## src/rtl/vc_read_scheduler.sv

```systemverilog
// Wormhole read scheduler: pulls flits from per-VC buffers, holds a VC for a whole
// packet, tracks downstream credits and drops flits whose label breaks packet framing.
package noc_params;
    localparam int VC_DEPTH    = 4;
    localparam int FLIT_DATA_W = 16;

    typedef enum logic [1:0] {
        HEAD     = 2'd0,
        BODY     = 2'd1,
        TAIL     = 2'd2,
        HEADTAIL = 2'd3
    } flit_label_t;

    typedef struct packed {
        flit_label_t            flit_label;
        logic [FLIT_DATA_W-1:0] data;
    } flit_t;
endpackage

module vc_read_scheduler
    import noc_params::*;
#(
    parameter int NUM_VC     = 2,
    parameter int CREDIT_MAX = VC_DEPTH
) (
    input  logic                      clk,
    input  logic                      rst,
    input  logic [NUM_VC-1:0]         vc_empty_i,
    input  flit_t [NUM_VC-1:0]        vc_peek_i,
    output logic [NUM_VC-1:0]         vc_read_o,
    input  logic [NUM_VC-1:0]         credit_i,
    output flit_t                     flit_o,
    output logic                      flit_valid_o,
    output logic [$clog2(NUM_VC)-1:0] vc_id_o,
    output logic                      error_o
);

    localparam int VC_W = $clog2(NUM_VC);
    localparam int CW   = $clog2(CREDIT_MAX + 1);
    localparam logic [VC_W:0]   NUM_VC_L    = (VC_W + 1)'(NUM_VC);
    localparam logic [CW-1:0]   CREDIT_FULL = CW'(CREDIT_MAX);
    localparam logic [VC_W-1:0] LAST_VC     = VC_W'(NUM_VC - 1);

    typedef enum logic {
        IDLE   = 1'b0,
        LOCKED = 1'b1
    } state_t;

    state_t            state_reg, state_next;
    logic [VC_W-1:0]   rr_ptr_reg, rr_ptr_next;
    logic [VC_W-1:0]   lock_vc_reg, lock_vc_next;
    logic [CW-1:0]     credit_reg  [NUM_VC];
    logic [CW-1:0]     credit_next [NUM_VC];

    logic [NUM_VC-1:0] eligible;
    logic [NUM_VC-1:0] is_head;
    logic [VC_W-1:0]   cand_idx [NUM_VC];
    logic [NUM_VC-1:0] cand_ok;
    logic              grant_found;
    logic [VC_W-1:0]   grant_vc;
    logic              do_read;
    logic              do_forward;
    logic              do_error;
    logic [VC_W-1:0]   sel_vc;
    logic [NUM_VC-1:0] sel_onehot;
    logic [NUM_VC-1:0] fwd_vec;

    function automatic logic [VC_W-1:0] wrap_inc(input logic [VC_W-1:0] v);
        wrap_inc = (v == LAST_VC) ? '0 : v + VC_W'(1);
    endfunction

    // Per-VC status, round-robin candidate order starting at rr_ptr, credit update.
    generate
        for (genvar gi = 0; gi < NUM_VC; gi++) begin : g_vc
            logic [VC_W:0] sum;
            logic [VC_W:0] wrapped;

            assign is_head[gi]  = (vc_peek_i[gi].flit_label == HEAD) ||
                                  (vc_peek_i[gi].flit_label == HEADTAIL);
            assign eligible[gi] = !vc_empty_i[gi] && (credit_reg[gi] != '0);

            assign sum          = {1'b0, rr_ptr_reg} + (VC_W + 1)'(gi);
            assign wrapped      = sum - NUM_VC_L;
            assign cand_idx[gi] = (sum >= NUM_VC_L) ? wrapped[VC_W-1:0] : sum[VC_W-1:0];
            assign cand_ok[gi]  = eligible[cand_idx[gi]] && is_head[cand_idx[gi]];

            assign sel_onehot[gi] = (sel_vc == VC_W'(gi));

            // Simultaneous forward and credit return cancel out.
            assign credit_next[gi] =
                (fwd_vec[gi] && !credit_i[gi]) ? credit_reg[gi] - CW'(1) :
                (!fwd_vec[gi] && credit_i[gi] && (credit_reg[gi] != CREDIT_FULL))
                                               ? credit_reg[gi] + CW'(1) :
                                                 credit_reg[gi];
        end
    endgenerate

    always_ff @(posedge clk) begin
        if (rst) begin
            state_reg    <= IDLE;
            rr_ptr_reg   <= '0;
            lock_vc_reg  <= '0;
            flit_o       <= '0;
            vc_id_o      <= '0;
            flit_valid_o <= 1'b0;
            error_o      <= 1'b0;
            for (int v = 0; v < NUM_VC; v++) begin
                credit_reg[v] <= CREDIT_FULL;
            end
        end else begin
            state_reg    <= state_next;
            rr_ptr_reg   <= rr_ptr_next;
            lock_vc_reg  <= lock_vc_next;
            flit_valid_o <= do_forward;
            error_o      <= do_error;
            if (do_forward) begin
                flit_o  <= vc_peek_i[sel_vc];
                vc_id_o <= sel_vc;
            end
            for (int v = 0; v < NUM_VC; v++) begin
                credit_reg[v] <= credit_next[v];
            end
        end
    end

    always_comb begin
        state_next   = state_reg;
        rr_ptr_next  = rr_ptr_reg;
        lock_vc_next = lock_vc_reg;
        do_read      = 1'b0;
        do_forward   = 1'b0;
        do_error     = 1'b0;
        sel_vc       = rr_ptr_reg;
        grant_found  = 1'b0;
        grant_vc     = rr_ptr_reg;

        // Descending scan so the candidate closest to rr_ptr wins.
        for (int i = NUM_VC - 1; i >= 0; i--) begin
            if (cand_ok[i]) begin
                grant_found = 1'b1;
                grant_vc    = cand_idx[i];
            end
        end

        case (state_reg)
            IDLE: begin
                if (!vc_empty_i[rr_ptr_reg] && !is_head[rr_ptr_reg]) begin
                    // Orphan BODY/TAIL: consume it without forwarding or spending credit.
                    do_read  = 1'b1;
                    do_error = 1'b1;
                    sel_vc   = rr_ptr_reg;
                end else if (grant_found) begin
                    do_read    = 1'b1;
                    do_forward = 1'b1;
                    sel_vc     = grant_vc;
                    if (vc_peek_i[grant_vc].flit_label == HEADTAIL) begin
                        rr_ptr_next = wrap_inc(grant_vc);
                    end else begin
                        state_next   = LOCKED;
                        lock_vc_next = grant_vc;
                    end
                end
            end
            LOCKED: begin
                sel_vc = lock_vc_reg;
                if (!vc_empty_i[lock_vc_reg] && is_head[lock_vc_reg]) begin
                    // New packet started before the old one closed; abandon it unread.
                    do_error   = 1'b1;
                    state_next = IDLE;
                end else if (eligible[lock_vc_reg]) begin
                    do_read    = 1'b1;
                    do_forward = 1'b1;
                    if (vc_peek_i[lock_vc_reg].flit_label == TAIL) begin
                        state_next  = IDLE;
                        rr_ptr_next = wrap_inc(lock_vc_reg);
                    end
                end
            end
            default: begin
                state_next = IDLE;
            end
        endcase
    end

    always_comb begin
        vc_read_o = '0;
        fwd_vec   = '0;
        if (!rst && do_read) begin
            vc_read_o = sel_onehot;
        end
        if (do_forward) begin
            fwd_vec = sel_onehot;
        end
    end

endmodule

```

## config.mk

```make
export PLATFORM = ihp-sg13g2
export DESIGN_NAME = vc_read_scheduler
export DESIGN_NICKNAME = d
export VERILOG_FILES = /design/src/rtl/vc_read_scheduler.sv
export SDC_FILE = /design/constraint.sdc
export NUM_CORES = 1
export LEC_CHECK = 0
export CAP_MARGIN = 0
export CORE_ASPECT_RATIO = 1.4
export CORE_MARGIN = 35
export CORE_UTILIZATION = 60
export DETAILED_ROUTE_END_ITERATION = 6
export DONT_BUFFER_PORTS = 1
export GPL_ROUTABILITY_DRIVEN = 0
export GPL_TIMING_DRIVEN = 0
export HOLD_SLACK_MARGIN = 0.15
export PLACE_DENSITY = 0.78
export RECOVER_POWER = 100
export SYNTH_ARGS = -nofsm -noshare
export SYNTH_HDL_FRONTEND = slang
export SYNTH_SLANG_ARGS = --single-unit
```

## constraint.sdc

```tcl
create_clock -name clk -period 1.7 [get_ports clk]
set_input_delay 0.17 -clock clk [delete_from_list [all_inputs] [get_ports clk]]
set_output_delay 0.17 -clock clk [all_outputs]
set_load 0.02 [all_outputs]
```

==> results, run 1 <==
- The max-fanout violation count is 0.
- Setup repair after global routing could not meet its margin everywhere.
- The floorplan step defined a die boundary enclosing approximately 22000 um2.
- After legalization and detailed placement, the total HPWL measured between 7 and 8 mm.
- The slew at the pin with the worst max-slew slack is 0.2698 ns.
- The top cell type's share of synthesized area is 0.4158.
- The path with the worst hold slack has its endpoint at lock_vc_reg$_SDFFE_PP0P_.
- The die boundary width is roughly 130 um.
- The clock root buffer is sg13g2_buf_4.
- The first-pass GRT wire length is between 10 and 15 mm.
- The initial antenna violation count was 0.
- Counting along the longest clock path gives a buffer depth of 2.
- Across all hold checks on the routed design, the worst slack comes to roughly 0.16 ns.
- Before antenna repair, the detailed router went through 4 iterations.
- The biggest area contributor in the post-synthesis netlist is sg13g2_dfrbpq_1.
- The share of the Yosys chip area taken by registers is 0.4158.
- Clock-pin slew was measured on the worst setup and hold paths at ~0.04 ns.
- The via total after detailed routing is 2170.
- The area growth from synthesis to layout is 32.70%.
- The remaining global-route overflow is 0.
- CTS built an H-tree with a depth of 3.
- In the synthesized netlist, the cells that appear most often are 30 x sg13g2_dfrbpq_1, 29 x sg13g2_nor2_1, 23 x sg13g2_nor3_1.
- For this run, the leading register cell type out of synthesis is sg13g2_dfrbpq_1.
- In this run, synthesis produced a sequential element count of 30.
- In this run the vertical extent of the chip is between 150 and 200 um.
- The worst-case register-to-register setup slack is 0.08 ns.
- The flow ran to the end, and the final reports show no timing, DRC or antenna violations.
- VDD sags by at most around 0.0052 V.
- The number of global-route vias before repair is 2010.
- The core region area is 5634 um2.
- Dividing the detail-routed wire length by the instance count gives ~32 um.
- The design received a total of 0 well taps at floorplan.
- In the routed design, unresolved DRC markers number 0.
- The total count of max-transition violations in the final report was 0.
- The warning count from the yosys run is 1.
- The total routing usage reported by global routing is 0.06465.
- The final-stage net count is about 370.
- The initial utilization of the core area, before any placement, comes to 0.6274.
- Subtracting the final worst setup slack from the clock period gives 1.664 ns.
- A synthesized cell averages ~15 um2.
- The TritonCTS clock tree is built.
- Entering global routing, the biggest net connects 9 pins.
- In this run the count of I/O pins placed on the die edge is 65.
- The average vias per placed instance is roughly 6.7.
- The final number of hold-violating endpoints is 0.
- Setup violations remaining at the end of the flow were counted as 0.
- The period utilization is 0.9787.
- Timing analysis after detailed placement gives a worst setup slack of -0.1648 ns.
- The clock reaches the later pin of the worst-skew pair after between 0.2 and 0.25 ns.
- Counting the fill cells in the layout gives 213.
- Input and output buffers added on the ports amount to 0.
- The leakage power figure is 93.94 nW.
- The number of flip-flops under the largest register name is 18.
- In this run, the number of DRC markers left after iteration 0 of detailed routing was 238.
- Yosys attributes the largest share of cell area to sg13g2_dfrbpq_1 42%, sg13g2_a221oi_1 9.0%, sg13g2_and3_1 6.5%.
- The synthesized cell area is around 3500 um2.
- The depth of the most critical reg-to-reg path is 9.
- The worst hold path was traced through 3 stages.
- STA puts the critical path data required time at around 1.5 ns.
- The number of library cell types mapped by synthesis is 29.
- The highest fanout seen on the critical path is 8.
- The clock arrives with 0.009956 ns of skew.
- The terminus of the critical flop-to-flop path is flit_o[4]$_SDFFE_PP0P_.
- The startpoint identified for the worst hold timing path is vc_peek_i[34].
- The maximum frequency from static timing analysis is 0.6010 GHz.
- In the final layout, the share of cells above drive strength 1 is 0.1169.
- The count of antenna diodes in the layout is 0.
- The power per unit of standard cell area is roughly 540 nW/um2.
- The element type at the critical path end is a primary output.
- The reg-to-reg critical path startpoint is credit_reg[0][0]$_SDFFE_PP0P_.
- The worst setup path category is register to primary output.
- The path category of the worst min-delay check is input port to register.
- The critical path startpoint category is a register.
- Buffers inserted during clock tree synthesis total 9.
- In the synthesized netlist, the number of instances is approximately 230.
- The number of sinks driven by the clock tree is 30.
- For this block, the routed nets add up to roughly 10 mm of wire.
- The utilization after layout is 0.8325.
- The number of antenna-violating nets in the routed design is 0.
- The cell row count is 23.
- The most repeated cell in the gate-level netlist after synthesis is sg13g2_dfrbpq_1.
- The count of max-cap constraint violations is 0.
- The relative max-transition margin is 0.8924.
- The signal arrival time at the worst endpoint is 1.49 ns.
- Summed over all failing endpoints, the final setup total negative slack is 0 ns.
- The minimum setup slack in the final design is between 0.03 and 0.04 ns.
-- power by group --
group	internal (W)	switching, W
logic	0.000380	0.000405
registers	0.00118	0.000166
clock network	0.000197	0.000188
total	0.00176	0.000759
-- worst max path at each step --
stage | startpoint | endpoint | slack, ns | cells after the start
final | credit_reg[0][0]$_SDFFE_PP0P_ | vc_read_o[1] | 0.04 | 9
after global routing | credit_reg[0][0]$_SDFFE_PP0P_ | vc_read_o[1] | -0.03 | 9
after global placement | credit_reg[0][3]$_SDFFE_PP0P_ | vc_read_o[0] | 0.13 | 7
after floorplan | vc_peek_i[34] | credit_reg[0][1]$_SDFFE_PP0P_ | 0.37 | 8
after CTS | credit_reg[0][5]$_SDFFE_PP1P_ | vc_read_o[1] | 0.006 | 9
after detailed placement | credit_reg[0][3]$_SDFFE_PP0P_ | vc_read_o[0] | -0.16 | 9
-- cell families (layout without fill, tap and decap cells) --
| group | Yosys count | in the layout | share of synthesized area |
|---|---|---|---|
| buffers and inverters | 25 | 92 | 0.05493 |
| DFF | 30 | 30 | 0.4158 |
| muxes | 8 | 8 | 0.04107 |
| xor gates and xnor gates | 6 | 6 | 0.02464 |
| and+or+nand+nor | 111 | 111 | 0.2993 |
| other | 1 | 30 | 0.002053 |
| AOI/OAI and AO/OA | 48 | 48 | 0.1622 |
-- critical path, stage by stage (launching register included) --
cell	delay (ns)
sg13g2_dfrbpq_2	0.22
sg13g2_nor3_2	0.16
sg13g2_nor2_1	0.09
sg13g2_or3_1	0.17
sg13g2_buf_2	0.10
sg13g2_buf_4	0.10
sg13g2_nand2_2	0.05
sg13g2_buf_2	0.10
sg13g2_buf_4	0.12
sg13g2_and2_2	0.15
-- area by class of cell --
cell class                 count  area [um2]  share of cell area
tie                           30       217.7             0.04642
timing repair buffer          56       763.9              0.1629
multi-input combinational    173        1892              0.4035
clock buffer                   9       130.6             0.02785
clock inverter                 2       10.89            0.002321
sequential                    30        1479              0.3153
inverter                       7       38.10            0.008124
buffer                        18       157.9             0.03366
-- placed cells by master (no fill, tap or decap), types with 3 or more instances in the layout --
| cell type | count |
|---|---|
| sg13g2_dlygate4sd3_1 | 37 |
| sg13g2_tiehi | 30 |
| sg13g2_nor2_1 | 29 |
| sg13g2_dfrbpq_1 | 25 |
| sg13g2_buf_1 | 22 |
| sg13g2_a221oi_1 | 22 |
| sg13g2_nor3_1 | 21 |
| sg13g2_and3_1 | 18 |
| sg13g2_buf_4 | 13 |
| sg13g2_buf_2 | 11 |
| sg13g2_a21oi_1 | 11 |
| sg13g2_inv_1 | 9 |
| sg13g2_o21ai_1 | 8 |
| sg13g2_mux2_1 | 8 |
| sg13g2_nand2b_1 | 6 |
| sg13g2_or2_1 | 5 |
| sg13g2_or3_1 | 5 |
| sg13g2_nor2b_1 | 5 |
| sg13g2_nand2_1 | 5 |
| sg13g2_dfrbpq_2 | 5 |
| sg13g2_xnor2_1 | 4 |
| sg13g2_nor3_2 | 4 |
| sg13g2_a21o_1 | 4 |
| sg13g2_and2_1 | 3 |
-- through the flow --
step	total power [W]	cell area, um2	cells
after detailed placement	0.002012	3854	273
after global placement	0.001959	3745	258
after floorplan	0.001826	3745	258
after global routing	0.002644	4690	325
after CTS	0.002464	4639	323
final	0.002518	4690	325
-- per-layer routing --
metal / up-vias / wire length (um) / track usage
Metal5: - / 15 / 0
Metal4: 2 / 1203 / 0.006588
Metal3: 160 / 3974 / 0.08606
Metal2: 988 / 5246 / 0.1754
Metal1: 1020 / - / -
-- repair_timing --
action / CTS / global route
hold buffers: 36 / 1
gates resized for setup: 10 / 10
gates cloned: 0 / 0
endpoints found under the setup margin: 16 / 14
setup buffers: 3 / 1
pin swaps: 2 / 2
hold endpoints to repair: 20 / 1
(Power assumes the default switching activity.)
==> inputs of run 2 (changes only) <==
ABC_AREA = 1   (was default)
CORE_ASPECT_RATIO = default   (was 1.4)
PLACE_DENSITY = 0.79   (was 0.78)
==> run 2 against run 1 <==
The flow now finishes with violations (negative setup slack). Wire length increased by 34%. Worst setup slack worse by 0.26 ns. Sequential share of layout area increased by 0.053 points. Power is 28% higher. Fmax down 13%. Register-to-register slack worse by 0.30 ns. Sequential power is 5% higher. Flip-flop and latch count unchanged. Worst hold slack gained 0.057 ns.
==> results, run 2 <==
- The total CTS buffers is 9 (unchanged).
- The relative max-transition margin is 0.9090 (+0.01659).
- The total length of routed wires is 14.03 mm (+34%).
- Setup repair after global routing could not meet its margin everywhere.
- The number of I/O pins came to 65 (unchanged).
- The core region area is 4932 um2 (-12%).
- The highest fanout seen on the critical path is 4 (-4).
- The synthesis-to-finish area growth is 47.58%.
- The number of buffers on the longest clock path was 2 (unchanged).
- The remaining routing DRC violations is 0 (unchanged).
- The worst voltage drop across the vdd grid came to 0.007708 V (+48%).
- Leaving out fill and tap cells, the most frequent cell in the layout is sg13g2_dlygate4sd3_1.
- The total routing usage reported by global routing came to 0.07101 (+0.006355).
- The total count of max-transition violations in the final report is 0 (unchanged).
- The path category of the worst min-delay check is input port to register.
- The die boundary width was 142.8 um (+5.9%).
- Traced cell by cell, the critical path runs through inv_1 > nand2_2 > nand2_2 > nor3_1 > nand2_1 > nand3_1 > nand3_1 > nand2_2 > buf_1 > nand3_1 > buf_1 > nand2_2 > nand2_2 > nand2_1 > nand3_1.
- The switching part of the total is 0.3599 (+0.05853).
- The signal arrival time at the worst endpoint is 2.02 ns (+0.53 ns).
- The internal power component was 0.002064 W (+17%).
- The synthesized cell area came to 3181 um2 (-10%).
- The remaining global-route overflow is 0 (unchanged).
- The number of library cell types mapped by synthesis is 27 (-6.9%).
- The synthesized design spends more area on one cell type than any other, namely sg13g2_dfrbpq_1.
- The number of antenna-violating nets in the routed design came to 0 (unchanged).
- The delay of the slowest critical-path stage was 0.21 ns (about the same).
- The number of buffers inserted by port buffering is 0 (unchanged).
- The cell that appears most often on the critical path is sg13g2_nand2_2.
- Among all flip-flop cells after synthesis, the most frequent one is sg13g2_dfrbpq_1.
- The critical-path cell with the highest stage delay is sg13g2_dfrbpq_2.
- The die height is 142.8 um (-11%).
- The via total after detailed routing came to 2484 (+14%).
- The starting density of the core is 0.6450 (+0.01758).
- The maximum frequency from static timing analysis is 0.5203 GHz (-13%).
- By area the synthesized netlist is led by sg13g2_dfrbpq_1 46%, sg13g2_nand2_1 8.9%, sg13g2_nand3_1 8.8%.
- The violation count after the first detailed-routing iteration came to 411 (+73%).
- The number of flip-flops under the largest register name was 18 (unchanged).
- The detailed-routing iteration count for the pre-antenna-repair pass is 4 (unchanged).
- The total power consumption of the routed design came to 0.003225 W (+28%).
- The post-route setup TNS is -3.379 ns (-3.379 ns).
- The average wire length per cell after detail routing is 42.52 um (+32%).
- The top cell type's share of synthesized area is 0.4622 (+0.04633).
- The depth of the CTS H-tree is 3 (unchanged).
- The first-pass GRT wire length came to 15.28 mm (+3.0%).
- The relative contribution of the clock network to total power was 0.126 (-0.027).
- The relative contribution of combinational cells to total power came to 0.432 (+0.120).
- The initial antenna violation count is 0 (unchanged).
- The worst setup path category is register to register.
- The final-stage net count is 372 (+1.4%).
- The net switching component of the power is 0.001161 W (+53%).
- The minimum setup slack in the final design is -0.2218 ns (-0.2579 ns).
- The detailed placer's ending HPWL is 6.688 mm (-9.4%).
- The most repeated cell in the gate-level netlist after synthesis is sg13g2_nand2_1.
- The count of inserted tapcells is 0 (unchanged).
- By count the netlist is led by 39 x sg13g2_nand2_1, 31 x sg13g2_nand3_1, 30 x sg13g2_dfrbpq_1.
- The worst setup skew after layout was 0.01250 ns (+0.002546 ns).
- The count of antenna diodes in the layout was 0 (unchanged).
- The utilization after layout is 0.9518 (+0.1193).
- The final critical-path required period is 1.922 ns (+0.2579 ns).
- The flow ran to the end, but the final reports show violations.
- The count of mapped cells out of synthesis came to 221 (-3.5%).
- The period utilization was 1.130 (+0.1517).
- The sequential-to-total area share from yosys stat is 0.4622 (+0.04633).
- The maximum number of pins on one net before global-route repair was 9 (unchanged).
- Leaving out fill and tap cells, the most frequent cells in the layout are 35 x sg13g2_dlygate4sd3_1, 31 x sg13g2_nand3_1, 30 x sg13g2_tiehi.
- The power share of the sequential group is 0.441 (-0.094).
- The average vias per placed instance is 7.527 (+13%).
- The warning count from the yosys run is 1 (unchanged).
- The final number of hold-violating endpoints was 0 (unchanged).
- The final setup violation count is 26 (+26).
- The number of storage elements in the synthesis netlist is 30 (unchanged).
- The root buffer cell chosen for the clock tree is sg13g2_buf_4.
- The die area is 20390 um2 (-6.0%).
- The count of max-cap constraint violations came to 0 (unchanged).
- The share of layout cells above drive strength 1 is 0.1879 (+0.07096).
- STA classifies the critical path startpoint as a register.
- The post-synthesis area per instance is 14.39 um2 (-6.8%).
- The cell row count is 18 (-22%).
- The number of global-route vias before repair came to 1994 (-0.80%).
- The leakage power figure was 72.51 nW (-23%).
- The worst endpoint required time is 1.80 ns (+0.27 ns).
- The max-fanout violation count is 0 (unchanged).
- The source-to-sink clock delay at the later pin of the worst-skew pair is 0.23 ns (about the same).
- STA classifies the critical path endpoint as a register.
- The TritonCTS clock tree is built.
- The slew at the pin with the worst max-slew slack is 0.2282 ns (-0.04160 ns).
- The final reports fail on negative setup slack.
- The number of sinks driven by the clock tree is 30 (unchanged).
- The power per unit of standard cell area is 687.0 nW/um2 (+28%).
- The clock edge transition at the registers on the reported setup and hold paths is 0.04 ns (about the same).
## run 2: cell type report
class	instances	area, um2
repair buffers	70	1032
inverters	19	114.3
multi-input cells	160	1524
clock inverters	2	10.89
tie cells	30	217.7
plain buffers	10	181.4
clock buffers	9	130.6
flip-flops and latches	30	1482
fillers	91	237.7
## run 2: logic make-up after synthesis
logic type,after synthesis,synth area share
mux,1,0.005706
compound gates,55,0.1704
buf+inv,30,0.07760
xor+xnor,2,0.009129
simple gates,102,0.2727
other cells,1,0.002282
flops,30,0.4622
## run 2: final timing paths
path                                       from                             to  slack [ns]  depth (start not counted)
setup / recovery  credit_reg[0][5]$_SDFFE_PP1P_  credit_reg[0][5]$_SDFFE_PP1P_       -0.22                         15
hold / removal                              rst         flit_o[0]$_SDFFE_PP0P_        0.22                          2
setup reg to reg  credit_reg[0][5]$_SDFFE_PP1P_  credit_reg[0][5]$_SDFFE_PP1P_       -0.22                         15
hold reg to reg   credit_reg[0][3]$_SDFFE_PP0P_  credit_reg[0][3]$_SDFFE_PP0P_        0.34                          1
## run 2: worst max-delay path: cells and delay by family, from the launching register on
kind,cells,cell delay (ns)
and+or+nand+nor,12,1.27
buffers and inverters,3,0.32
DFF,1,0.21
## run 2: power groups by stage
stage	Sequential (W)	Combinational (W)	Clock, W
5_1_grt	0.00144	0.00144	0.000430
3_5_place_dp	0.00140	0.000735	0
6_report	0.00142	0.00139	0.000408
4_1_cts	0.00140	0.000899	0.000374
3_3_place_gp	0.00140	0.000663	0
2_1_floorplan	0.00135	0.000564	0
## run 2: per-stage QoR
stage          instance area (um2)  std cells  hold WS, ns  worst slack [ns]
6_report                      4694        330       0.2151           -0.2218
3_5_place_dp                  3471        261       0.2900           -0.3610
4_1_cts                       4326        313       0.1676          0.003709
2_1_floorplan                 3391        250       0.2845            0.3762
5_1_grt                       4694        330       0.2019           -0.3029
3_3_place_gp                  3391        250       0.2904            0.1927
## run 2: repair_timing
| action | CTS | global route |
|---|---|---|
| hold endpoints to repair | 18 | 0 |
| setup endpoints to repair | 24 | 26 |
| hold buffers | 35 | 0 |
| pin swaps | 5 | 14 |
| gates resized for setup | 25 | 35 |
| setup buffers | 7 | 17 |
## run 2: per-layer routing
metal,wire (um),share of wire,vias to the layer above,global-route usage
Metal4,2718,0.19,5,0.004898
Metal2,5813,0.41,1149,0.1854
Metal3,5458,0.39,358,0.1031
Metal5,41,0.0029,-,0
Metal1,-,-,972,-
==> inputs of run 3 (changes only) <==
clock period = 1.8 ns   (was 1.7 ns; I/O delays follow)
==> run 3 against run 2 <==
The flow still finishes with violations (negative setup slack). Fmax up 5.6%. Combinational power is 21% lower. Clock power shrank 7.6%. Sequential power decreased by 6%. Cell count shrank 1.8%. First-iteration DRC count fell by 38%. Clock skew fell by 0.0014 ns. Die area stayed put. Largest power group unchanged. Highest routed layer unchanged.
==> results, run 3 (synthesis results as in run 2) <==
- The clock edge transition at the registers on the reported setup and hold paths is 0.04 ns (about the same).
- The number of buffers on the longest clock path is 2 (unchanged).
- The maximum frequency from static timing analysis is 0.5495 GHz (+5.6%).
- The depth of the CTS H-tree is 3 (unchanged).
- The total routing usage reported by global routing was 0.07071 (-0.0002957).
- The die height is 142.8 um (unchanged).
- The final standard cell area without fillers is 4500 um2 (-4.1%).
- The checks that failed: negative setup slack.
- The total power consumption of the routed design is 0.002805 W (-13%).
- The worst endpoint required time is 1.89 ns (+0.09 ns).
- The detailed-routing wirelength on Metal2 is 5.608 mm (-3.5%).
- The violation count after the first detailed-routing iteration came to 254 (-38%).
- The remaining routing DRC violations is 0 (unchanged).
- The detailed-routing iteration count for the pre-antenna-repair pass is 5 (+1).
- The first-pass GRT wire length is 15.34 mm (+0.38%).
- The final critical-path required period came to 1.820 ns (-0.1019 ns).
- The terminus of the critical flop-to-flop path is credit_reg[0][5]$_SDFFE_PP1P_.
- Walking the worst path, the cells encountered are nor2_2 > nand2_2 > nand2_2 > nand2_2 > nand3_1 > buf_1 > nand2_1 > nand2_2 > nand2_2 > buf_8 > buf_2 > nand3_1 > buf_4 > nand2_1 > nand2_1 > nand2_1 > nand2_1 > nand3_1.
- The critical path startpoint category is a register.
- The net switching component of the power is 0.0009868 W (-15%).
- The largest individual stage delay along the critical path comes from the cell sg13g2_dfrbpq_1.
- The remaining global-route overflow is 0 (unchanged).
- The total CTS buffers came to 9 (unchanged).
- The startpoint identified for the worst hold timing path is rst.
- The detailed placer's ending HPWL is 6.688 mm (unchanged).
- The number of buffers inserted by port buffering is 0 (unchanged).
- The sequential cell area is 1479 um2 (-0.24%).
- The total of fill cells in the finished design is 109 (+20%).
- The slew at the pin with the worst max-slew slack came to 0.2201 ns (-0.008060 ns).
- The count of max-cap constraint violations is 0 (unchanged).
- The relative contribution of combinational cells to total power is 0.392 (-0.040).
- The wire length on Metal3 is 4.849 mm (-11%).
- The number of cells on the worst hold path is 2 (unchanged).
- The initial antenna violation count was 0 (unchanged).
- The worst setup skew after layout was 0.01109 ns (-0.001411 ns).
- The power share of the sequential group is 0.474 (+0.033).
- The count of inserted tapcells is 0 (unchanged).
- The source-to-sink clock delay at the later pin of the worst-skew pair is 0.23 ns (about the same).
- The synthesis-to-finish area growth is 41.47%.
- The number of I/O pins came to 65 (unchanged).
- The delay of the slowest critical-path stage came to 0.20 ns (about the same).
- The relative max-transition margin is 0.9122 (+0.003215).
- The worst setup path is of the register to register kind.
- The final setup violation count came to 2 (-92%).
- The max-fanout violation count came to 0 (unchanged).
- The run finished, with violations left.
- The starting density of the core is 0.6450 (unchanged).
- The cell row count was 18 (unchanged).
- The average vias per placed instance was 7.111 (-5.5%).
- The Metal4 routed wirelength is 1.843 mm (-32%).
- The switching part of the total is 0.3518 (-0.008171).
- The startpoint identified for the worst register-to-register timing path is credit_reg[0][1]$_SDFFE_PP0P_.
- The count of antenna diodes in the layout is 0 (unchanged).
- The maximum number of pins on one net before global-route repair is 9 (unchanged).
- The depth of the most critical reg-to-reg path was 18 (+3).
- The relative contribution of the clock network to total power is 0.134 (+0.008).
- STA classifies the critical path endpoint as a register.
- The final-stage net count is 366 (-1.6%).
- The area of the multi-input gates is 1495 um2 (-1.9%).
- The endpoint with the worst hold slack is credit_reg[0][1]$_SDFFE_PP0P_.
- The core region area is 4932 um2 (unchanged).
- The number of global-route vias before repair is 2047 (+2.7%).
- The number of sinks driven by the clock tree is 30 (unchanged).
- The number of flip-flops under the largest register name was 18 (unchanged).
- The post-detailed-placement cell area is 3471 um2 (unchanged).
- The signal arrival time at the worst endpoint is 1.91 ns (-0.11 ns).
- The number of antenna-violating nets in the routed design is 0 (unchanged).
- The highest fanout seen on the critical path is 8 (+4).
- The period utilization is 1.011 (-0.1194).
- The die area was 20390 um2 (unchanged).
- In this run the worst hold path is classified as input port to register.
- The share of layout cells above drive strength 1 is 0.1481 (-0.03973).
- The internal power component came to 0.001818 W (-12%).
- The worst-case register-to-register setup slack came to -0.02 ns (+0.20 ns).
- The number of buffers and inverters on the critical path was 4 (+1).
- The power per unit of standard cell area is 623.4 nW/um2 (-9.3%).
- In this run the clock root is driven by a sg13g2_buf_4.
- The via total after detailed routing was 2304 (-7.2%).
- The average wire length per cell after detail routing was 38.13 um (-10%).
- The total count of max-transition violations in the final report was 0 (unchanged).
- Leaving out fill and tap cells, the most frequent cells in the layout are 35 x sg13g2_dlygate4sd3_1, 32 x sg13g2_nand2_1, 31 x sg13g2_nand3_1.
- The leakage power figure is 77.55 nW (+7.0%).
- The die boundary width was 142.8 um (unchanged).
- Leaving out fill and tap cells, the most frequent cell in the layout is sg13g2_dlygate4sd3_1.
- The TritonCTS clock tree is built.
- The final number of hold-violating endpoints is 0 (unchanged).
- Broken down by cell family, the worst path's largest delay share belongs to simple AND/OR/NAND/NOR gates.
- The worst voltage drop across the vdd grid is 0.006628 V (-14%).
- The total length of routed wires is 12.35 mm (-12%).
- The minimum setup slack in the final design was -0.01991 ns (+0.2019 ns).
[run 3: cell types whose count changed in the layout (fill, tap and decap cells not counted), moves of 2 or more]
| cell | delta |
|---|---|
| sg13g2_buf_1 | -2 |
| sg13g2_buf_16 | -4 |
| sg13g2_buf_2 | -2 |
| sg13g2_buf_8 | +3 |
| sg13g2_dfrbpq_1 | +2 |
| sg13g2_dfrbpq_2 | -2 |
| sg13g2_nand2_1 | +8 |
| sg13g2_nand2_2 | -8 |
[run 3: worst max path at each step]
| stage | startpoint | to | cells after the start |
|---|---|---|---|
| 2_1_floorplan | credit_reg[0][0]$_SDFFE_PP0P_ | credit_reg[0][2]$_SDFFE_PP1P_ | 16 |
| 3_3_place_gp | credit_reg[0][0]$_SDFFE_PP0P_ | vc_read_o[0] | 13 |
| 3_5_place_dp | rr_ptr_reg$_SDFFE_PP0P_ | flit_o[11]$_SDFFE_PP0P_ | 17 |
| 4_1_cts | rr_ptr_reg$_SDFFE_PP0P_ | vc_read_o[0] | 16 |
| 5_1_grt | credit_reg[0][2]$_SDFFE_PP1P_ | flit_o[7]$_SDFFE_PP0P_ | 15 |
| 6_report | credit_reg[0][1]$_SDFFE_PP0P_ | credit_reg[0][5]$_SDFFE_PP1P_ | 18 |
[run 3: per-stage QoR]
stage	setup WS [ns]	std cells	setup TNS (ns)	hold WS [ns]	util
3_3_place_gp	0.2827	250	0	0.3004	0.6876
4_1_cts	0.005205	311	0	0.1775	0.8712
2_1_floorplan	0.4762	250	0	0.2871	-
6_report	-0.01991	324	-0.03552	0.1838	0.9124
3_5_place_dp	-0.2610	261	-2.304	0.3000	0.7038
5_1_grt	-0.09646	324	-0.8738	0.1773	0.9124
[run 3: power by group through the flow]
stage	clock network [W]	registers, W	logic (W)
2_1_floorplan	0	0.00128	0.000532
3_3_place_gp	0	0.00132	0.000626
3_5_place_dp	0	0.00133	0.000694
4_1_cts	0.000354	0.00132	0.000827
5_1_grt	0.000398	0.00134	0.00115
6_report	0.000377	0.00133	0.00110
[run 3: layout make-up]
class,instances,share of cell area
Multi-Input combinational cell,160,0.3323
Timing Repair Buffer,64,0.2040
Clock buffer,9,0.02903
Tie cell,30,0.04839
Inverter,19,0.02460
Buffer,10,0.03065
Sequential cell,30,0.3286
Clock inverter,2,0.002419
[run 3: worst register-to-register path, stage by stage (launching register included)]
cell	delay, ns
sg13g2_dfrbpq_1	0.20
sg13g2_nor2_2	0.09
sg13g2_nand2_2	0.07
sg13g2_nand2_2	0.06
sg13g2_nand2_2	0.06
sg13g2_nand3_1	0.07
sg13g2_buf_1	0.08
sg13g2_nand2_1	0.09
sg13g2_nand2_2	0.08
sg13g2_nand2_2	0.11
sg13g2_buf_8	0.11
sg13g2_buf_2	0.13
sg13g2_nand3_1	0.06
sg13g2_buf_4	0.11
sg13g2_nand2_1	0.05
sg13g2_nand2_1	0.06
sg13g2_nand2_1	0.09
sg13g2_nand2_1	0.07
sg13g2_nand3_1	0.10
[run 3: repair_timing]
action	CTS	global route
cloned	0	0
endpoints found under the setup margin	14	26
resized for setup	18	18
hold endpoints to repair	18	0
hold buffers	35	0
pin swaps	4	7
setup buffers	4	14
[run 3: metal layers]
metal	vias to the layer above	global-route usage	share of wire
Metal3	262	0.1040	0.39
Metal5	-	0	0.0042
Metal1	957	-	-
Metal4	6	0.008237	0.15
Metal2	1079	0.1797	0.45
